## src/rtl/regset_pkg.sv

```systemverilog
// Shared types and widths for the register-set write-back path.
package regset_pkg;

    localparam int REG_AW = 6;
    localparam int XLEN   = 32;

    // One outstanding load: its destination and whether a younger write
    // has already overwritten that destination.
    typedef struct packed {
        logic [REG_AW-1:0] rd;
        logic              kill;
    } wb_tag_t;

    // Which source owns the register-set write port in a given cycle.
    typedef enum logic [1:0] {
        WB_NONE,
        WB_ALU,
        WB_MARK,
        WB_LOAD
    } wb_src_t;

endpackage

```

## src/rtl/wb_tag_fifo.sv

```systemverilog
// In-order FIFO of outstanding load destinations with a broadcast kill port
// that flags entries made stale by a later write to the same register.
import regset_pkg::*;

module wb_tag_fifo #(
    parameter int DEPTH = 4
) (
    input  logic                     clk,
    input  logic                     rstn,
    input  logic                     push,
    input  logic [REG_AW-1:0]        push_rd,
    input  logic                     pop,
    input  logic                     kill_en,
    input  logic [REG_AW-1:0]        kill_rd,
    output logic [REG_AW-1:0]        head_rd,
    output logic                     head_kill,
    output logic                     full,
    output logic                     empty,
    output logic [$clog2(DEPTH):0]   count
);

    localparam int AW = $clog2(DEPTH);

    wb_tag_t              entries [DEPTH];
    logic [DEPTH-1:0]     valid;
    logic [AW-1:0]        rd_ptr;
    logic [AW-1:0]        wr_ptr;
    logic [AW:0]          cnt;
    logic                 push_ok;
    logic                 pop_ok;

    assign full      = (cnt == (AW+1)'(DEPTH));
    assign empty     = (cnt == '0);
    assign count     = cnt;
    assign push_ok   = push && !full;
    assign pop_ok    = pop && !empty;
    assign head_rd   = entries[rd_ptr].rd;
    assign head_kill = entries[rd_ptr].kill;

    // Kill broadcast first, then pop and push; the entry being popped is
    // cleared outright so a same-cycle kill match on it has no effect.
    always_ff @(posedge clk or negedge rstn) begin
        if (!rstn) begin
            for (int i = 0; i < DEPTH; i++) begin
                entries[i] <= '0;
            end
            valid  <= '0;
            rd_ptr <= '0;
            wr_ptr <= '0;
            cnt    <= '0;
        end else begin
            for (int i = 0; i < DEPTH; i++) begin
                if (kill_en && valid[i] && (entries[i].rd == kill_rd) &&
                    !(pop_ok && (rd_ptr == AW'(i)))) begin
                    entries[i].kill <= 1'b1;
                end
            end
            if (pop_ok) begin
                valid[rd_ptr]        <= 1'b0;
                entries[rd_ptr].kill <= 1'b0;
                rd_ptr               <= rd_ptr + 1'b1;
            end
            if (push_ok) begin
                entries[wr_ptr].rd   <= push_rd;
                entries[wr_ptr].kill <= 1'b0;
                valid[wr_ptr]        <= 1'b1;
                wr_ptr               <= wr_ptr + 1'b1;
            end
            case ({push_ok, pop_ok})
                2'b10:   cnt <= cnt + 1'b1;
                2'b01:   cnt <= cnt - 1'b1;
                default: cnt <= cnt;
            endcase
        end
    end

endmodule

```

## src/rtl/regset_writeback.sv

```systemverilog
// Merges ALU results, load-issue grubby marks and in-order load responses
// onto the register set's single registered write port.
import regset_pkg::*;

module regset_writeback #(
    parameter int DEPTH = 4
) (
    input  logic                     clk,
    input  logic                     rstn,
    input  logic                     alu_valid,
    input  logic [REG_AW-1:0]        alu_rd,
    input  logic [XLEN-1:0]          alu_data,
    input  logic                     ld_issue_valid,
    output logic                     ld_issue_ready,
    input  logic [REG_AW-1:0]        ld_issue_rd,
    input  logic                     ld_resp_valid,
    output logic                     ld_resp_ready,
    input  logic [XLEN-1:0]          ld_resp_data,
    output logic                     we,
    output logic [REG_AW-1:0]        wa,
    output logic [XLEN-1:0]          wd,
    output logic                     wg,
    output logic [$clog2(DEPTH):0]   pending
);

    logic                 full;
    logic                 empty;
    logic [REG_AW-1:0]    head_rd;
    logic                 head_kill;
    logic                 issue_fire;
    logic                 kill_en;
    logic [REG_AW-1:0]    kill_rd;
    wb_src_t              sel;
    logic                 nxt_we;
    logic [REG_AW-1:0]    nxt_wa;
    logic [XLEN-1:0]      nxt_wd;
    logic                 nxt_wg;

    assign ld_issue_ready = !full;
    assign issue_fire     = ld_issue_valid && !full;
    assign ld_resp_ready  = ld_resp_valid && !empty && !alu_valid && !ld_issue_valid;

    // Any ALU write or accepted issue supersedes older loads to the same rd.
    assign kill_en = alu_valid || issue_fire;
    assign kill_rd = alu_valid ? alu_rd : ld_issue_rd;

    wb_tag_fifo #(
        .DEPTH     (DEPTH)
    ) u_tag_fifo (
        .clk       (clk),
        .rstn      (rstn),
        .push      (issue_fire),
        .push_rd   (ld_issue_rd),
        .pop       (ld_resp_ready),
        .kill_en   (kill_en),
        .kill_rd   (kill_rd),
        .head_rd   (head_rd),
        .head_kill (head_kill),
        .full      (full),
        .empty     (empty),
        .count     (pending)
    );

    // Fixed-priority pick of the source that owns the write port.
    always_comb begin
        sel = WB_NONE;
        if (alu_valid) begin
            sel = WB_ALU;
        end else if (issue_fire) begin
            sel = WB_MARK;
        end else if (ld_resp_ready) begin
            sel = WB_LOAD;
        end
    end

    // Build the write for the selected source; x0 and killed loads suppress we.
    always_comb begin
        nxt_we = 1'b0;
        nxt_wa = '0;
        nxt_wd = '0;
        nxt_wg = 1'b0;
        case (sel)
            WB_ALU: begin
                nxt_we = (alu_rd != '0);
                nxt_wa = alu_rd;
                nxt_wd = alu_data;
            end
            WB_MARK: begin
                nxt_we = (ld_issue_rd != '0);
                nxt_wa = ld_issue_rd;
                nxt_wg = 1'b1;
            end
            WB_LOAD: begin
                nxt_we = (head_rd != '0) && !head_kill;
                nxt_wa = head_rd;
                nxt_wd = ld_resp_data;
            end
            default: begin
                nxt_we = 1'b0;
            end
        endcase
    end

    // Register the write port so the register set sees clean timing.
    always_ff @(posedge clk or negedge rstn) begin
        if (!rstn) begin
            we <= 1'b0;
            wa <= '0;
            wd <= '0;
            wg <= 1'b0;
        end else begin
            we <= nxt_we;
            wa <= nxt_wa;
            wd <= nxt_wd;
            wg <= nxt_wg;
        end
    end

endmodule

```

## config.mk

```make
export PLATFORM = ihp-sg13g2
export DESIGN_NAME = regset_writeback
export DESIGN_NICKNAME = d
export VERILOG_FILES = /design/src/rtl/regset_pkg.sv /design/src/rtl/wb_tag_fifo.sv /design/src/rtl/regset_writeback.sv
export SDC_FILE = /design/constraint.sdc
export NUM_CORES = 1
export LEC_CHECK = 0
export BUFFER_PORTS_ARGS = -buffer_cell sg13g2_buf_4
export CAP_MARGIN = 25
export CORE_ASPECT_RATIO = 1.1
export CORE_UTILIZATION = 55
export DETAILED_ROUTE_END_ITERATION = 16
export GPL_ROUTABILITY_DRIVEN = 0
export PLACE_DENSITY = 0.86
export SLEW_MARGIN = 20
export SYNTH_ARGS = -nofsm -noshare
export SYNTH_HDL_FRONTEND = slang
export SYNTH_SLANG_ARGS = --single-unit
```

## constraint.sdc

```tcl
create_clock -name clk -period 2.45 [get_ports clk]
set_input_delay 0.3675 -clock clk [delete_from_list [all_inputs] [get_ports clk]]
set_output_delay 0.3675 -clock clk [all_outputs]
set_load 0.005 [all_outputs]
```

==> qor.csv <==
metric,value,unit
status,finished with violations,
violated checks,max-fanout violations,
Metal2 wire length,7.68,mm
drt total wl,15.0,mm
Initial Util,0.560,
worst hold slack,0.208,ns
Final Hold Viols,0,
max-fanout violation count,1,
placed insts,455,
DPL Wire Length,11.9,mm
synthesized flop and latch total,79,
remaining antenna violation count,0,
number of global-route vias before repair,3102,
io pins,126,
Worst Path Required,2.08,ns
pwr/cell area,482,mW/mm^2
setup_tns,0,ns
n_taps,0,
first-pass GRT wire length,23.0,mm
Port Buffers,125,
synthesized cell area,0.00661,mm^2
die area,0.0209,mm^2
initial antenna violation count,0,
Yosys cell types,29,
Final setup viols,0,
CTS H-tree lvls,4,
total CTS buffers,17,
# resized after CTS,0,
Setup CP Type,reg2out,
Cells after Synth,312,
number of cells in the finished layout apart from fillers,473,
CP endpoint kind,output pin,
Root Driver,buf_4,
Global Route Usage Sum,0.102,
# fillers,441,
Area Growth Syn to Fin,34.6,%
Core Area,0.0118,mm^2
startpoint types,register,
share of cells above drive strength 1,0.317,
Row Count,30,
crit path time final,1.58,ns
CTS tree,built,
top_reg_cell synth,dfrbpq_1,
Syn. warnings,1,
syn_area_per_cell,21.2,um^2
Tot Pwr,4.29,mW
post-synth net total,393,
ratio of final minimum period to clock period,0.646,
DR DRC count,0,
LEAKAGE,269,nW
Worst-Skew Late Latency,0.33,ns
"Remaining Overflow, GRT",0,
drt via density,6.23,
maximum VDD drop,3890,uV
Metal3 wire length,6.54,mm
setup bufs post-CTS,0,
most frequent cells in the layout,"buf_4 (126), dfrbpq_1 (79), inv_1 (48)",
max frequency,632,MHz
crit path DAT,1.21,ns
DR iter-0 viols,190,
Antenna Cells,0,
CP max FO,8,
Max clock buf depth,2,
Clock Pin Slew Worst Setup and Hold Paths,0.03,ns
CTS Sinks,79,
chip height,150,um
Worst Skew,0.00442,ns
sequential area share after synthesis,0.585,
"commonest non-fill, non-tap cell in the layout",buf_4,
# hold bufs at CTS,0,
"Net count, final",555,
worst-margin pin slew,0.552,ns
Slew headroom,0.780,
WL Metal4,736,um
total number of vias,2949,
Min-Delay Path Class,in2reg,
RSZ-0062 raised after global routing,no,
DRT Pass-1 Iters,5,
max_cap viols,0,
Final Max Slew Viols,0,
largest net degree at the start of global routing,17,
WL/cell,31.8,um
Die Wd,140,um
[synthesized netlist by cell type (5+ instances only)]
cell type	instances	area, um^2
and4_1	5	72.6
dfrbpq_1	79	3870
nor2_1	9	65.3
a21oi_1	7	63.5
mux2_2	5	99.8
buf_1	9	65.3
mux4_1	7	267
nand2_1	10	72.6
mux2_1	25	454
xor2_1	9	131
a22oi_1	38	412
xnor2_1	19	276
inv_1	47	256
a21o_1	6	76.2
[path summary, 6_finish.rpt]
| check | end | from | cells after the start | slack (ns) |
|---|---|---|---|---|
| min | wd[27] | ld_resp_data[27] | 3 | 0.21 |
| max in group asynchronous | u_tag_fifo.entries[5] | rstn | 4 | 1.52 |
| max | ld_resp_ready | u_tag_fifo.count[0] | 4 | 0.87 |
| min reg2reg | u_tag_fifo.entries[0] | u_tag_fifo.entries[0] | 2 | 0.30 |
| max reg2reg | u_tag_fifo.entries[6] | u_tag_fifo.count[1] | 4 | 0.96 |
| min in group asynchronous | wd[27] | rstn | 1 | 0.23 |
[critical path, stage by stage, from the launching register on]
cell	delay (ns)
dfrbpq_1	0.26
nor3_1	0.09
nor4_1	0.22
buf_1	0.19
buf_4	0.13
[per-stage QoR]
stage                      util  worst slack, ns  cell area (um^2)
after global routing      0.754            0.702              8900
after global placement    0.720            0.742              8500
after CTS                 0.754            0.855              8900
after detailed placement  0.720            0.710              8500
final                     0.754            0.868              8900
after floorplan               -             1.21              6610
[power by group]
| group | switching [mW] | total [mW] | internal [mW] |
|---|---|---|---|
| clock network | 0.322 | 0.815 | 0.493 |
| logic | 0.389 | 1.01 | 0.617 |
| registers | 0.227 | 2.47 | 2.24 |
[routing by layer]
| layer | GRT usage | share of wire |
|---|---|---|
| Metal3 | 0.150 | 0.44 |
| Metal4 | 0.00412 | 0.049 |
| Metal2 | 0.270 | 0.51 |
| Metal5 | 0 | 0.0040 |
[state kept, by name (all words and copies together), names as in the netlist]
register and count:
wd 32, u_tag_fifo.rd_ptr 2, u_tag_fifo.wr_ptr 2, we 1
wg 1, u_tag_fifo.valid 4, wa 6, u_tag_fifo.entries 28
u_tag_fifo.count 3
[logic make-up after synthesis]
kind of cell           count (synthesis)  share of synthesized area
AO/OA/AOI/OAI                         57                     0.0934
XOR/XNOR                              28                     0.0615
buffers and inverters                 62                     0.0631
flip-flops                            79                      0.585
multiplexers                          37                      0.124
AND/OR/NAND/NOR                       49                     0.0725
[area by class of cell]
class | instances | area, um^2 | area share
Inverter | 47 | 256 | 0.0287
Sequential cell | 79 | 3870 | 0.435
Clock inverter | 1 | 5.44 | 0.000611
Timing Repair Buffer | 158 | 2050 | 0.231
Multi-Input combinational cell | 171 | 2320 | 0.261
Clock buffer | 17 | 392 | 0.0440
Power figures use the tool's default switching activity.
